### src/rtl/nand_test_sequencer_pkg.sv
// Shared definitions for the quad-NAND test sequencer: FSM state encoding,
// gate count, field widths and the per-gate vector-code function.
package nand_test_sequencer_pkg;

  localparam int unsigned NUM_GATES = 4;
  localparam int unsigned VEC_W     = 2;                      // vector index / code width
  localparam int unsigned CNT_W     = 8;                      // fail_count width
  localparam int unsigned PASS_W    = 4;                      // pass counter width
  localparam int unsigned TIMER_W   = 4;                      // settle timer width
  localparam int unsigned MIS_W     = $clog2(NUM_GATES + 1);  // per-check mismatch tally

  typedef enum logic [2:0] {
    S_IDLE   = 3'd0,
    S_DRIVE  = 3'd1,
    S_SETTLE = 3'd2,
    S_CHECK  = 3'd3,
    S_FINISH = 3'd4
  } state_t;

  // Input code for gate g on vector v: c = (v + g) mod 4, a = c[1], b = c[0].
  function automatic logic [VEC_W-1:0] vec_code(input logic [VEC_W-1:0] v,
                                                input logic [VEC_W-1:0] g);
    return v + g;
  endfunction

endpackage

### src/rtl/nand_test_sequencer_if.sv
// Bus between the sequencer and its surroundings: run control, status and
// the A/B drive plus Y sense lines of the quad-NAND under test.
//   slave  : the sequencer (takes start/abort/y_in, drives everything else)
//   master : the controlling host / gate model
interface nand_test_sequencer_if;

  logic                                          start;
  logic                                          abort;
  logic [nand_test_sequencer_pkg::NUM_GATES-1:0] a_drv;
  logic [nand_test_sequencer_pkg::NUM_GATES-1:0] b_drv;
  logic [nand_test_sequencer_pkg::NUM_GATES-1:0] y_in;
  logic                                          busy;
  logic                                          done;
  logic                                          pass;
  logic [nand_test_sequencer_pkg::NUM_GATES-1:0] fail_mask;
  logic [nand_test_sequencer_pkg::CNT_W-1:0]     fail_count;
  logic [nand_test_sequencer_pkg::VEC_W-1:0]     vec_idx;

  modport slave (
    input  start, abort, y_in,
    output a_drv, b_drv, busy, done, pass, fail_mask, fail_count, vec_idx
  );

  modport master (
    output start, abort, y_in,
    input  a_drv, b_drv, busy, done, pass, fail_mask, fail_count, vec_idx
  );

endinterface

### src/rtl/nand_test_sequencer_settle_timer.sv
// Settle wait counter: load a value, count down to zero, hold at zero.
//   clk, rst  : clock and synchronous active-high reset
//   load      : load load_val this cycle (takes priority over counting)
//   load_val  : cycles remaining after the load edge
//   zero_c    : counter is at zero (combinational from the count flop)
module nand_test_sequencer_settle_timer #(
  parameter int unsigned W = 4
) (
  input  logic         clk,
  input  logic         rst,
  input  logic         load,
  input  logic [W-1:0] load_val,
  output logic         zero_c
);

  logic [W-1:0] cnt_q;
  logic [W-1:0] cnt_d;

  // Next count: load wins, otherwise decrement until zero.
  always_comb begin
    cnt_d = cnt_q;
    if (load) begin
      cnt_d = load_val;
    end else if (cnt_q != '0) begin
      cnt_d = cnt_q - W'(1);
    end
  end

  always_ff @(posedge clk) begin
    if (rst) begin
      cnt_q <= '0;
    end else begin
      cnt_q <= cnt_d;
    end
  end

  assign zero_c = (cnt_q == '0);

endmodule

### src/rtl/nand_test_sequencer.sv
// Quad-NAND test sequencer. Sweeps the four input codes over all gates
// NUM_PASSES times, waits SETTLE_CYCLES after each drive, checks the Y
// outputs and accumulates sticky per-gate failures and a saturating count.
//   CLK, RST : clock and synchronous active-high reset
//   bus      : start/abort control, a_drv/b_drv/y_in gate lines,
//              busy/done/pass/fail_mask/fail_count/vec_idx status
// Status outputs are registered images of the state one cycle back, so done
// rises the edge after FINISH is entered and busy falls one cycle after done.
// abort bypasses that delay so busy and drives drop on the abort edge.
module nand_test_sequencer
  import nand_test_sequencer_pkg::*;
#(
  parameter int unsigned SETTLE_CYCLES = 2,
  parameter int unsigned NUM_PASSES    = 1
) (
  input logic                  CLK,
  input logic                  RST,
  nand_test_sequencer_if.slave bus
);

  localparam int unsigned SUM_W       = CNT_W + 1;
  localparam int unsigned SETTLE_LOAD = (SETTLE_CYCLES == 0) ? 0 : SETTLE_CYCLES - 1;
  localparam logic [PASS_W-1:0] LAST_PASS = PASS_W'(NUM_PASSES - 1);

  state_t               state_q, state_d;
  state_t               out_state_c;
  logic [VEC_W-1:0]     v_q, v_d;
  logic [PASS_W-1:0]    pass_cnt_q, pass_cnt_d;
  logic [NUM_GATES-1:0] fail_mask_q, fail_mask_d;
  logic [CNT_W-1:0]     fail_count_q, fail_count_d;
  logic [NUM_GATES-1:0] a_drv_q, a_drv_d;
  logic [NUM_GATES-1:0] b_drv_q, b_drv_d;
  logic                 busy_q, busy_d;
  logic                 done_q, done_d;
  logic                 pass_q, pass_d;
  logic [VEC_W-1:0]     vec_idx_q, vec_idx_d;

  logic [NUM_GATES-1:0] mismatch_c;
  logic [MIS_W-1:0]     n_mis_c;
  logic [SUM_W-1:0]     sum_c;
  logic [CNT_W-1:0]     fail_count_sat_c;
  logic [VEC_W-1:0]     code_c;
  logic                 timer_load_c;
  logic                 timer_zero_c;

  nand_test_sequencer_settle_timer #(
    .W (TIMER_W)
  ) u_settle_timer (
    .clk      (CLK),
    .rst      (RST),
    .load     (timer_load_c),
    .load_val (TIMER_W'(SETTLE_LOAD)),
    .zero_c   (timer_zero_c)
  );

  // Per-gate check; case inequality so X/Z on y_in is a failure.
  always_comb begin
    mismatch_c = '0;
    n_mis_c    = '0;
    for (int g = 0; g < int'(NUM_GATES); g++) begin
      mismatch_c[g] = (bus.y_in[g] !== ~(a_drv_q[g] & b_drv_q[g]));
      n_mis_c       = n_mis_c + MIS_W'(mismatch_c[g]);
    end
    sum_c            = SUM_W'(fail_count_q) + SUM_W'(n_mis_c);
    fail_count_sat_c = sum_c[CNT_W] ? {CNT_W{1'b1}} : sum_c[CNT_W-1:0];
  end

  // Next-state and run bookkeeping.
  always_comb begin
    state_d      = state_q;
    v_d          = v_q;
    pass_cnt_d   = pass_cnt_q;
    fail_mask_d  = fail_mask_q;
    fail_count_d = fail_count_q;
    timer_load_c = 1'b0;

    case (state_q)
      S_IDLE: begin
        if (bus.start && !bus.abort) begin
          state_d      = S_DRIVE;
          v_d          = '0;
          pass_cnt_d   = '0;
          fail_mask_d  = '0;
          fail_count_d = '0;
        end
      end
      S_DRIVE: begin
        if (SETTLE_CYCLES == 0) begin
          state_d = S_CHECK;
        end else begin
          state_d      = S_SETTLE;
          timer_load_c = 1'b1;
        end
      end
      S_SETTLE: begin
        if (timer_zero_c) begin
          state_d = S_CHECK;
        end
      end
      S_CHECK: begin
        fail_mask_d  = fail_mask_q | mismatch_c;
        fail_count_d = fail_count_sat_c;
        if ((&v_q) && (pass_cnt_q == LAST_PASS)) begin
          state_d = S_FINISH;
        end else begin
          state_d = S_DRIVE;
          v_d     = v_q + VEC_W'(1);
          if (&v_q) begin
            pass_cnt_d = pass_cnt_q + PASS_W'(1);
          end
        end
      end
      S_FINISH: begin
        state_d = S_IDLE;
      end
      default: begin
        state_d = S_IDLE;
      end
    endcase

    // abort ends any run immediately; results gathered so far are kept.
    if (bus.abort && (state_q != S_IDLE)) begin
      state_d      = S_IDLE;
      fail_mask_d  = fail_mask_q;
      fail_count_d = fail_count_q;
      timer_load_c = 1'b0;
    end
  end

  // Registered outputs, derived from the current state (abort forces idle view).
  always_comb begin
    out_state_c = bus.abort ? S_IDLE : state_q;
    a_drv_d     = '0;
    b_drv_d     = '0;
    code_c      = '0;
    if ((out_state_c == S_DRIVE) || (out_state_c == S_SETTLE) || (out_state_c == S_CHECK)) begin
      for (int g = 0; g < int'(NUM_GATES); g++) begin
        code_c     = vec_code(v_q, VEC_W'(g));
        a_drv_d[g] = code_c[1];
        b_drv_d[g] = code_c[0];
      end
    end
    busy_d    = (out_state_c != S_IDLE);
    done_d    = (out_state_c == S_FINISH);
    pass_d    = (fail_mask_d == '0);
    vec_idx_d = v_q;
  end

  always_ff @(posedge CLK) begin
    if (RST) begin
      state_q      <= S_IDLE;
      v_q          <= '0;
      pass_cnt_q   <= '0;
      fail_mask_q  <= '0;
      fail_count_q <= '0;
      a_drv_q      <= '0;
      b_drv_q      <= '0;
      busy_q       <= 1'b0;
      done_q       <= 1'b0;
      pass_q       <= 1'b1;
      vec_idx_q    <= '0;
    end else begin
      state_q      <= state_d;
      v_q          <= v_d;
      pass_cnt_q   <= pass_cnt_d;
      fail_mask_q  <= fail_mask_d;
      fail_count_q <= fail_count_d;
      a_drv_q      <= a_drv_d;
      b_drv_q      <= b_drv_d;
      busy_q       <= busy_d;
      done_q       <= done_d;
      pass_q       <= pass_d;
      vec_idx_q    <= vec_idx_d;
    end
  end

  assign bus.a_drv      = a_drv_q;
  assign bus.b_drv      = b_drv_q;
  assign bus.busy       = busy_q;
  assign bus.done       = done_q;
  assign bus.pass       = pass_q;
  assign bus.fail_mask  = fail_mask_q;
  assign bus.fail_count = fail_count_q;
  assign bus.vec_idx    = vec_idx_q;

endmodule

### src/flat_wrapper.sv
// flat-port wrapper written by rule: the top's interface ports become plain ports
module nand_test_sequencer_flat import nand_test_sequencer_pkg::*;
#(
  parameter int unsigned SETTLE_CYCLES = 2,
  parameter int unsigned NUM_PASSES    = 1
)
  (CLK, RST, bus_start, bus_abort, bus_y_in, bus_a_drv, bus_b_drv, bus_busy, bus_done, bus_pass, bus_fail_mask, bus_fail_count, bus_vec_idx);
  nand_test_sequencer_if bus_i ();
  input logic CLK;
  input logic RST;
  input wire logic [$bits(bus_i.start)-1:0] bus_start;
  input wire logic [$bits(bus_i.abort)-1:0] bus_abort;
  input wire logic [$bits(bus_i.y_in)-1:0] bus_y_in;
  output wire logic [$bits(bus_i.a_drv)-1:0] bus_a_drv;
  output wire logic [$bits(bus_i.b_drv)-1:0] bus_b_drv;
  output wire logic [$bits(bus_i.busy)-1:0] bus_busy;
  output wire logic [$bits(bus_i.done)-1:0] bus_done;
  output wire logic [$bits(bus_i.pass)-1:0] bus_pass;
  output wire logic [$bits(bus_i.fail_mask)-1:0] bus_fail_mask;
  output wire logic [$bits(bus_i.fail_count)-1:0] bus_fail_count;
  output wire logic [$bits(bus_i.vec_idx)-1:0] bus_vec_idx;
  assign bus_i.start = bus_start;
  assign bus_i.abort = bus_abort;
  assign bus_i.y_in = bus_y_in;
  assign bus_a_drv = bus_i.a_drv;
  assign bus_b_drv = bus_i.b_drv;
  assign bus_busy = bus_i.busy;
  assign bus_done = bus_i.done;
  assign bus_pass = bus_i.pass;
  assign bus_fail_mask = bus_i.fail_mask;
  assign bus_fail_count = bus_i.fail_count;
  assign bus_vec_idx = bus_i.vec_idx;
  nand_test_sequencer #(.SETTLE_CYCLES(SETTLE_CYCLES), .NUM_PASSES(NUM_PASSES)) u_core (.CLK(CLK), .RST(RST), .bus(bus_i));
endmodule
### config.mk
export PLATFORM = ihp-sg13g2
export DESIGN_NAME = nand_test_sequencer_flat
export DESIGN_NICKNAME = d
export VERILOG_FILES = /design/src/rtl/nand_test_sequencer_pkg.sv /design/src/rtl/nand_test_sequencer_if.sv /design/src/rtl/nand_test_sequencer_settle_timer.sv /design/src/rtl/nand_test_sequencer.sv /design/src/flat_wrapper.sv
export SDC_FILE = /design/constraint.sdc
export NUM_CORES = 1
export LEC_CHECK = 0
export ABC_AREA = 1
export BUFFER_PORTS_ARGS = -buffer_cell sg13g2_buf_2
export CAP_MARGIN = 20
export CORE_MARGIN = 20
export CORE_UTILIZATION = 56
export DETAILED_ROUTE_END_ITERATION = 12
export PLACE_DENSITY = 0.81
export SYNTH_ARGS = -nofsm -noshare
export SYNTH_HDL_FRONTEND = slang
export SYNTH_SLANG_ARGS = --single-unit
### constraint.sdc
create_clock -name CLK -period 1.7 [get_ports CLK]
set_input_delay 0.17 -clock CLK [delete_from_list [all_inputs] [get_ports CLK]]
set_output_delay 0.17 -clock CLK [all_outputs]
set_load 0.1 [all_outputs]
Word level (Yosys, flattened, before mapping)

Cells that the tools add are included.

Register bits: 38
Bits of input ports: 8
Logic and storage cells: 93
Output and inout bits: 25

Bitwise gates (word level): 11
Equal/unequal tests: 15
Muxes and demuxes: 22
$add $sub $neg: 9
Reductions and logical operators: 23

Operators with widths:

| kind                                                 | number |
|---|---|
| 2-to-1 mux 4 bit                                     | 5 |
| 2-to-1 mux 8 bit                                     | 2 |
| case mux 4 bit (2 select lines)                      | 2 |
| case mux 8 bit (2 select lines)                      | 1 |
| equality test 3 x 2 -> 1 bit (second input constant) | 4 |
| zero test 4 bit                                      | 3 |
| 2-to-1 mux 3 bit                                     | 4 |
| case mux 3 bit (4 select lines)                      | 1 |
| adder 8 x 3 -> 9 bit                                 | 1 |
| adder 3 x 1 -> 3 bit                                 | 2 |
| equality test 3 x 1 -> 1 bit (second input constant) | 2 |
| != test 2 x 1 -> 1 bit (second input constant)       | 3 |
| inverter 1 bit                                       | 6 |
| AND reduction 3 bit                                  | 2 |
| nonzero test 3 bit                                   | 2 |
| OR reduction 2 bit                                   | 3 |
| adder 2 bit (second input constant)                  | 2 |
| adder 4 x 1 -> 4 bit (second input constant)         | 1 |
| bitwise AND 1 bit                                    | 4 |
| 2-to-1 mux 1 bit                                     | 4 |
| 2-to-1 mux 2 bit                                     | 2 |
| case inequality test 1 bit                           | 4 |
| bitwise OR 4 bit                                     | 1 |
| case mux 2 bit (2 select lines)                      | 1 |
| other kinds (13)                                     | 18 |

Longest topological paths before layout

Gate-level depths: netlist of the first run.

Depth in word-level cells: 9
Depth in mapped cells: 19

Modules after synthesis

Synthesis of the first run repeated with hierarchy kept, for this count alone.

Cells, all modules: 232
Area total of the unflattened synthesis: 3463.3 um2

By module, submodules not included:

| module                           | seq. area each (um2) | cells an instance | times used | area an instance (um2) |
|---|---|---|---|---|
| nand_test_sequencer              | 1567.6               | 202               | 1          | 3062.4 |
| nand_test_sequencer_settle_timer | 196.0                | 30                | 1          | 400.9 |

Least setup slack after synthesis of the first run

OpenSTA, ideal clock, no wires.

Path type: flip-flop to flip-flop
From: register u_core.b_drv_q[1] (netlist: u_core.bus.b_drv[1])
To: register u_core.fail_count_q[1] (netlist: u_core.bus.fail_count[1])
Period minus slack after synthesis: 1.978 ns
Data arrival time: 1.851 ns
Slack: -0.278 ns
Data required time: 1.574 ns
Path buffers: 0
Cell stages (with the launch flop): 19
Path through: dfrbpq_1 nand2_1 nand2b_1 nand2_2 nand2_2 nand2_1 nand2_2 nand2_1 nand2_1 nand2_1 nor2b_2 a21oi_2 nor2b_2 nor2b_2 nor3_2 nand4_1 nand2_1 nand2_1 a21oi_2

Longest elaborated chain between the ends: 9

Ends and longest elaborated chain:

| item                              | line                       | text |
|---|---|---|
| from (decl)                       | nand_test_sequencer.sv:32  | `logic [NUM_GATES-1:0] b_drv_q, b_drv_d;` |
| from (signal assigned)            | nand_test_sequencer.sv:169 | `b_drv_q <= b_drv_d;` |
| bitwise AND 1 bit                 | nand_test_sequencer.sv:61  | `mismatch_c[g] = (bus.y_in[g] !== ~(a_drv_q[g] & b_drv_q[g]));` |
| inverter 1 bit                    | nand_test_sequencer.sv:61  |  |
| case inequality test 1 bit        | nand_test_sequencer.sv:61  |  |
| adder 1 x 1 -> 2 bit              | nand_test_sequencer.sv:62  | `n_mis_c = n_mis_c + MIS_W'(mismatch_c[g]);` |
| adder 3 x 1 -> 3 bit (2 in a row) | nand_test_sequencer.sv:62  |  |
| adder 8 x 3 -> 9 bit              | nand_test_sequencer.sv:64  | `sum_c = SUM_W'(fail_count_q) + SUM_W'(n_mis_c);` |
| 2-to-1 mux 8 bit                  | nand_test_sequencer.sv:65  | `fail_count_sat_c = sum_c[CNT_W] ? {CNT_W{1'b1}} : sum_c[CNT_W-1:0];` |
| case mux 8 bit (2 select lines)   | nand_test_sequencer.sv:77  | `case (state_q)` |
| to (signal assigned)              | nand_test_sequencer.sv:167 | `fail_count_q <= fail_count_d;` |
| to (decl)                         | nand_test_sequencer.sv:30  | `logic [CNT_W-1:0] fail_count_q, fail_count_d;` |

No other way between the ends.
A chain may end at the register's enable or synchronous reset.

Final worst setup path of the first run

From: register u_core.b_drv_q[2] (netlist: u_core.bus.b_drv[2])
To: register u_core.fail_count_q[5] (netlist: u_core.bus.fail_count[5])

Longest elaborated chain between the ends: 8

Ends and longest elaborated chain:

| item                              | line |
|---|---|
| bitwise AND 1 bit                 | nand_test_sequencer.sv:61 |
| inverter 1 bit                    | nand_test_sequencer.sv:61 |
| case inequality test 1 bit        | nand_test_sequencer.sv:61 |
| adder 3 x 1 -> 3 bit (2 in a row) | nand_test_sequencer.sv:62 |
| adder 8 x 3 -> 9 bit              | nand_test_sequencer.sv:64 |
| 2-to-1 mux 8 bit                  | nand_test_sequencer.sv:65 |
| case mux 8 bit (2 select lines)   | nand_test_sequencer.sv:77 |

No other way between the ends.

==> flow_summary.toml, run 1 <==
[status]
status = "finished, violations left"
violations = "setup timing"

[routing]
routed_via_density = 5.09
firstDrtPassIters = 4
drtIter0Drc = 79
dr_total_vias = 1724
ant_nets = 0
wl_mm = 6.46
wire_per_inst_um = 19.1
drc = 0

[grt]
gr-total-overflow = 0
grt_pass1_vias = 1706
grt_pass1_wl_mm = 10.1
grt_max_degree = 9
antenna_found_initial = 0
track_usage_pct = 6.51

[timing]
rsz0062_at_grt = "yes"
hold_ws_ns = 0.135
drv_slew = 0
finalHoldViolations = 0
timing.fmax_mhz = 566
drv_fanout = 0
setup_viol = 8
max-slew-margin-rel_pct = 83.8
fin_crit_sh_pct = 104
fin_ws_ns = -0.0678
worstMarginPinSlew_ns = 0.407
fin_skew_ns = 0.00622
period_needed_ns = 1.77

[cts]
insertion_delay_ns = 0.22
clockRootBuffer = "buf_4"
clkSinkCount = 36
h-tree-depth = 3
cts_made_buffers = 9
clkTransAtPathRegs_ns = 0.04
clockBufferDepth = 2
cts_tree = "done"

[finish]
final_cell_mix = "38 x buf_2, 36 x tiehi, 33 x buf_1"
fin_util_pct = 79.9
final_common_cell = "buf_2"
area_growth_pct = 30.2
antennaDiodeCount = 0
final_nets = 342
drive_above_1_share_pct = 27.1

[die]
fp-row-count = 19
start_util_pct = 61.3
die_width_um = 118
tap_cells = 0
io_pins = 33
coreArea_um2 = 5580
fp.dieH_um = 118
dieArea_um2 = 14000

[setup_path]
cp-start-kind = "flop"
path_buf_inv = 5
crit_fanout = 3
criticalPathCategory = "reg2reg"
path_cells = "nand2_2 -> xor2_1 -> buf_1 -> buf_1 -> nand4_1 -> buf_2 -> nand2_2 -> nand2_2 -> a21oi_2 -> nor2b_2 -> nor2b_2 -> nor3_2 -> buf_2 -> buf_2 -> xnor2_1 -> nand2_1 -> nand2_2 -> a21oi_2"
worstPathArrival_ns = 1.87
cp-end-kind = "flop"
cpLargestDelayFamily = "simple AND/OR/NAND/NOR gates"
slowest_delay_ns = 0.19
crit_top_cell = "nand2_2"
crit_slowest_cell = "dfrbpq_2"
required_ns = 1.80

[place]
io_buffers = 32
gp_congestion = 0.501
hpwl_mm = 4.42

[synth]
yosysSeqAreaShare_pct = 51.5
netlist_instances = 226
yosysUniqueCellTypes = 24
netlist_area_um2 = 3430
ys_seq_elements = 36
yosysWarnings = 1
synth_top_cell_area_share_pct = 51.5
ys_top_cells_by_area = "dfrbpq_1 51%, nand2_1 9.1%, nor2_1 5.3%, inv_1 4.1%, xnor2_1 3.8%"
syn_area_per_cell_um2 = 15.2
synth_top_area_cell = "dfrbpq_1"

[run]
maxCapViolCount = 0

[hold_path]
min_path_type = "in2reg"

[power_and_ir_drop]
total_power_mw = 2.01
pwr_density_cell_nw_per_um2 = 452
p_leak_nw = 94.1
peakVddDrop_mv = 4.43
-- per-stage QoR --
step / worst slack, ns / TNS (ns) / cells / area [um^2]
floorplan: -0.100 / -0.600 / 261 / 3690
global placement: 0.0364 / 0 / 294 / 3990
detailed placement: -0.103 / -0.503 / 294 / 3990
CTS: 0.00491 / 0 / 333 / 4350
global route: -0.171 / -1.20 / 339 / 4460
finish: -0.0678 / -0.259 / 339 / 4460
-- state kept, by name, summed over array words and instances (netlist names) --
signal and flops:
u_core.v_q 2, u_core.bus.a_drv 4, u_core.bus.fail_mask 4, u_core.bus.pass 1, u_core.state_q 3, u_core.bus.b_drv 2
u_core.bus.fail_count 8, u_core.pass_cnt_q 4, u_core.bus.done 1, u_core.u_settle_timer.cnt_q 4, u_core.bus.busy 1, u_core.bus.vec_idx 2
-- routing by layer --
metal	part of all wire (%)	vias up	track usage [%]	routed length [um]
Metal4	2.9	0	0	187
Metal1	-	932	-	-
Metal2	55	749	17.5	3540
Metal5	0	-	0	0
Metal3	42	43	9.57	2730
-- logic make-up after synthesis --
logic type | Yosys count | synth area share, %
buffers and inverters | 32 | 5.46
XOR/XNOR | 14 | 5.93
AO/OA/AOI/OAI | 31 | 9.69
AND/OR/NAND/NOR | 112 | 27.2
other | 1 | 0.212
flip-flops | 36 | 51.5
-- layout make-up --
type                            instances  area [um^2]
Clock buffer                           12          152
Multi-Input combinational cell        157         1540
Sequential cell                        36         1770
Timing Repair Buffer                   68          562
Fill cell                             245         1120
Inverter                               26          145
Clock inverter                          4         21.8
Tie cell                               36          261
-- Yosys cell counts (all sizes together) --
cell type / number
nand3: 6
and3: 1
tiehi: 1
nand2: 49
o21ai: 6
nor2: 26
nand4: 3
a22oi: 7
xnor2: 9
dfrbpq: 36
nor3: 11
a21oi: 18
nand2b: 6
inv: 26
buf: 6
and2: 1
xor2: 5
nor2b: 9
-- repair_timing --
| item | in CTS | in global routing |
|---|---|---|
| hold buffers | 0 | 0 |
| pin swaps | 11 | 19 |
| gates resized for setup | 7 | 19 |
| setup endpoints to repair | 8 | 10 |
| setup buffers | 23 | 8 |
-- report_power, final --
group / switching (mW) / internal [mW]
registers: 0.0297 / 1.23
clock network: 0.202 / 0.221
logic: 0.227 / 0.102
total: 0.459 / 1.55
-- final timing paths --
kind | start | to | slack (ns) | cells after the start
max | u_core.bus.b_drv[2]$_SDFF_PP0_ | u_core.bus.fail_count[5]$_SDFFE_PP0P_ | -0.07 | 18
min | RST | u_core.v_q[1]$_SDFFE_PP0P_ | 0.13 | 2
max reg2reg | u_core.bus.b_drv[2]$_SDFF_PP0_ | u_core.bus.fail_count[5]$_SDFFE_PP0P_ | -0.07 | 18
min reg2reg | u_core.u_settle_timer.cnt_q[3]$_SDFFE_PP0P_ | u_core.u_settle_timer.cnt_q[3]$_SDFFE_PP0P_ | 0.28 | 2
(Power assumes the default switching activity.)
==> run 2, diff against run 1 <==
TNS_END_PERCENT = 1   (was default)
==> run 2 against run 1 <==
The flow now finishes without violations. First-iteration DRC count increased by 2.5%. Die area did not move. Sequential power is essentially flat. Non-clock buffer count decreased by 22. Combinational power fell by 7.0%. Sequential cell count unchanged. Clock power shrank 1%. Clock-buffer cell count unchanged. Sequential share of layout area rose by 1.9 points. Total power down 1.3%. Routed wire length down 9.8%. Cell count shrank 6.5%.
==> flow_summary.toml, run 2 (synthesized netlist as in run 1, its figures left out) <==
[status]
status = "completed"

[routing]
drtIter0Drc = 81
firstDrtPassIters = 4
drc = 0
wire_per_inst_um = 18.4
routed_via_density = 5.05
ant_nets = 0
dr_total_vias = 1601
wl_mm = 5.83

[cts]
cts_tree = "done"
cts_hold_buffers = 0
clockRootBuffer = "buf_4"
clockBufferDepth = 2
clkTransAtPathRegs_ns = 0.04
insertion_delay_ns = 0.22
cts_made_buffers = 9
h-tree-depth = 3
clkSinkCount = 36

[timing]
worstMarginPinSlew_ns = 0.397
finalHoldViolations = 0
fin_skew_ns = 0.00774
drv_fanout = 0
period_needed_ns = 1.70
max-slew-margin-rel_pct = 84.2
fin_crit_sh_pct = 99.9
drv_slew = 0
hold_ws_ns = 0.138
timing.fmax_mhz = 589
setup_viol = 0
fin_tns_setup_ns = 0
rsz0062_at_grt = "yes"
fin_ws_ns = 0.00116

[finish]
antennaDiodeCount = 0
largest_reg_flops = 8
final_nets = 320
multi_input_area_um2 = 1510
final_cell_mix = "36 x tiehi, 34 x buf_2, 33 x nand2_1"
fill_cells = 249
area_growth_pct = 24.3
fin_cells = 317
seq_area_um2 = 1770
final_common_cell = "tiehi"
drive_above_1_share_pct = 24.9
stdcell_area_um2 = 4260

[setup_path]
crit_top_cell = "nand2_2"
worstPathArrival_ns = 1.79
required_ns = 1.79
criticalPathCategory = "reg2reg"
slowest_delay_ns = 0.20
crit_slowest_cell = "dfrbpq_2"
cp.depth = 17
cp-end-kind = "flop"
crit_fanout = 6
ff2ff_path_depth = 17
cp-start-kind = "flop"
path_buf_inv = 1
cpLargestDelayFamily = "simple AND/OR/NAND/NOR gates"
path_cells = "nand2_2 -> xnor2_1 -> nand2_2 -> nand3_1 -> nand3_1 -> nand2_1 -> nand2_2 -> nor2_2 -> a21oi_2 -> nor2b_2 -> nor2b_2 -> nor3_2 -> nand4_1 -> buf_2 -> nand2_1 -> nand2_2 -> a21oi_2"

[grt]
grt_max_degree = 9
antenna_found_initial = 0
grt_pass1_wl_mm = 9.14
busiest_layer = "Metal2"
track_usage_pct = 5.94
grt_use_metal2_pct = 15.5
grt_pass1_vias = 1609
grt_util_metal3_pct = 9.05
metal4_usage_pct = 0
gr-total-overflow = 0

[hold_path]
whs_path_depth = 2
min_path_type = "in2reg"

[die]
io_pins = 33
tap_cells = 0
die_width_um = 118
fp.dieH_um = 118
fp-row-count = 19
coreArea_um2 = 5580
start_util_pct = 61.3
dieArea_um2 = 14000

[power_and_ir_drop]
peakVddDrop_mv = 6.13
pwr_density_cell_nw_per_um2 = 467
p_leak_nw = 106

[place]
hpwl_mm = 4.47
dpl.cell_count = 293
io_buffers = 32
pre_cts_ws_ns = -0.0716
gp_congestion = 0.495
post_dp_cell_area_um2 = 3980

[run]
maxCapViolCount = 0
run 2: layer usage:
| layer | up-vias | wire [um] |
|---|---|---|
| Metal1 | 885 | - |
| Metal2 | 693 | 3220 |
| Metal3 | 23 | 2510 |
| Metal4 | 0 | 97 |
| Metal5 | - | 0 |
run 2: worst paths after layout:
path / start / end / slack [ns]
setup / recovery: u_core.bus.b_drv[2]$_SDFF_PP0_ / u_core.bus.fail_count[1]$_SDFFE_PP0P_ / 0.001
setup reg to reg: u_core.bus.b_drv[2]$_SDFF_PP0_ / u_core.bus.fail_count[1]$_SDFFE_PP0P_ / 0.001
hold / removal: RST / u_core.u_settle_timer.cnt_q[0]$_SDFFE_PP0P_ / 0.14
hold reg to reg: u_core.u_settle_timer.cnt_q[3]$_SDFFE_PP0P_ / u_core.u_settle_timer.cnt_q[3]$_SDFFE_PP0P_ / 0.29
run 2: metrics by stage:
stage / utilization [%] / power, mW
after floorplan: - / 1.51
after global placement: 71.2 / 1.56
after detailed placement: 71.2 / 1.58
after CTS: 75.0 / 2.00
after global routing: 76.2 / 2.07
final: 76.2 / 1.99
run 2: timing repair:
action,CTS,global route
setup endpoints to repair,6,8
setup buffers,4,4
pin swaps,1,11
resized for setup,2,11
run 2: cell type report:
type	count	share of cell area, %
Sequential cell	36	41.7
Inverter	26	3.37
Multi-Input combinational cell	157	35.4
Timing Repair Buffer	46	9.29
Tie cell	36	6.14
Clock buffer	12	3.58
Clock inverter	4	0.512
run 2: worst register-to-register path, stage by stage (launching register included):
cell,delay [ns]
dfrbpq_2,0.20
nand2_2,0.07
xnor2_1,0.12
nand2_2,0.09
nand3_1,0.08
nand3_1,0.12
nand2_1,0.08
nand2_2,0.07
nor2_2,0.08
a21oi_2,0.05
nor2b_2,0.06
nor2b_2,0.05
nor3_2,0.09
nand4_1,0.10
buf_2,0.13
nand2_1,0.06
nand2_2,0.06
a21oi_2,0.06
run 2: where the power goes:
part	internal, mW	switching [mW]
Sequential	1.23	0.0312
Combinational	0.0927	0.214
Clock	0.221	0.198
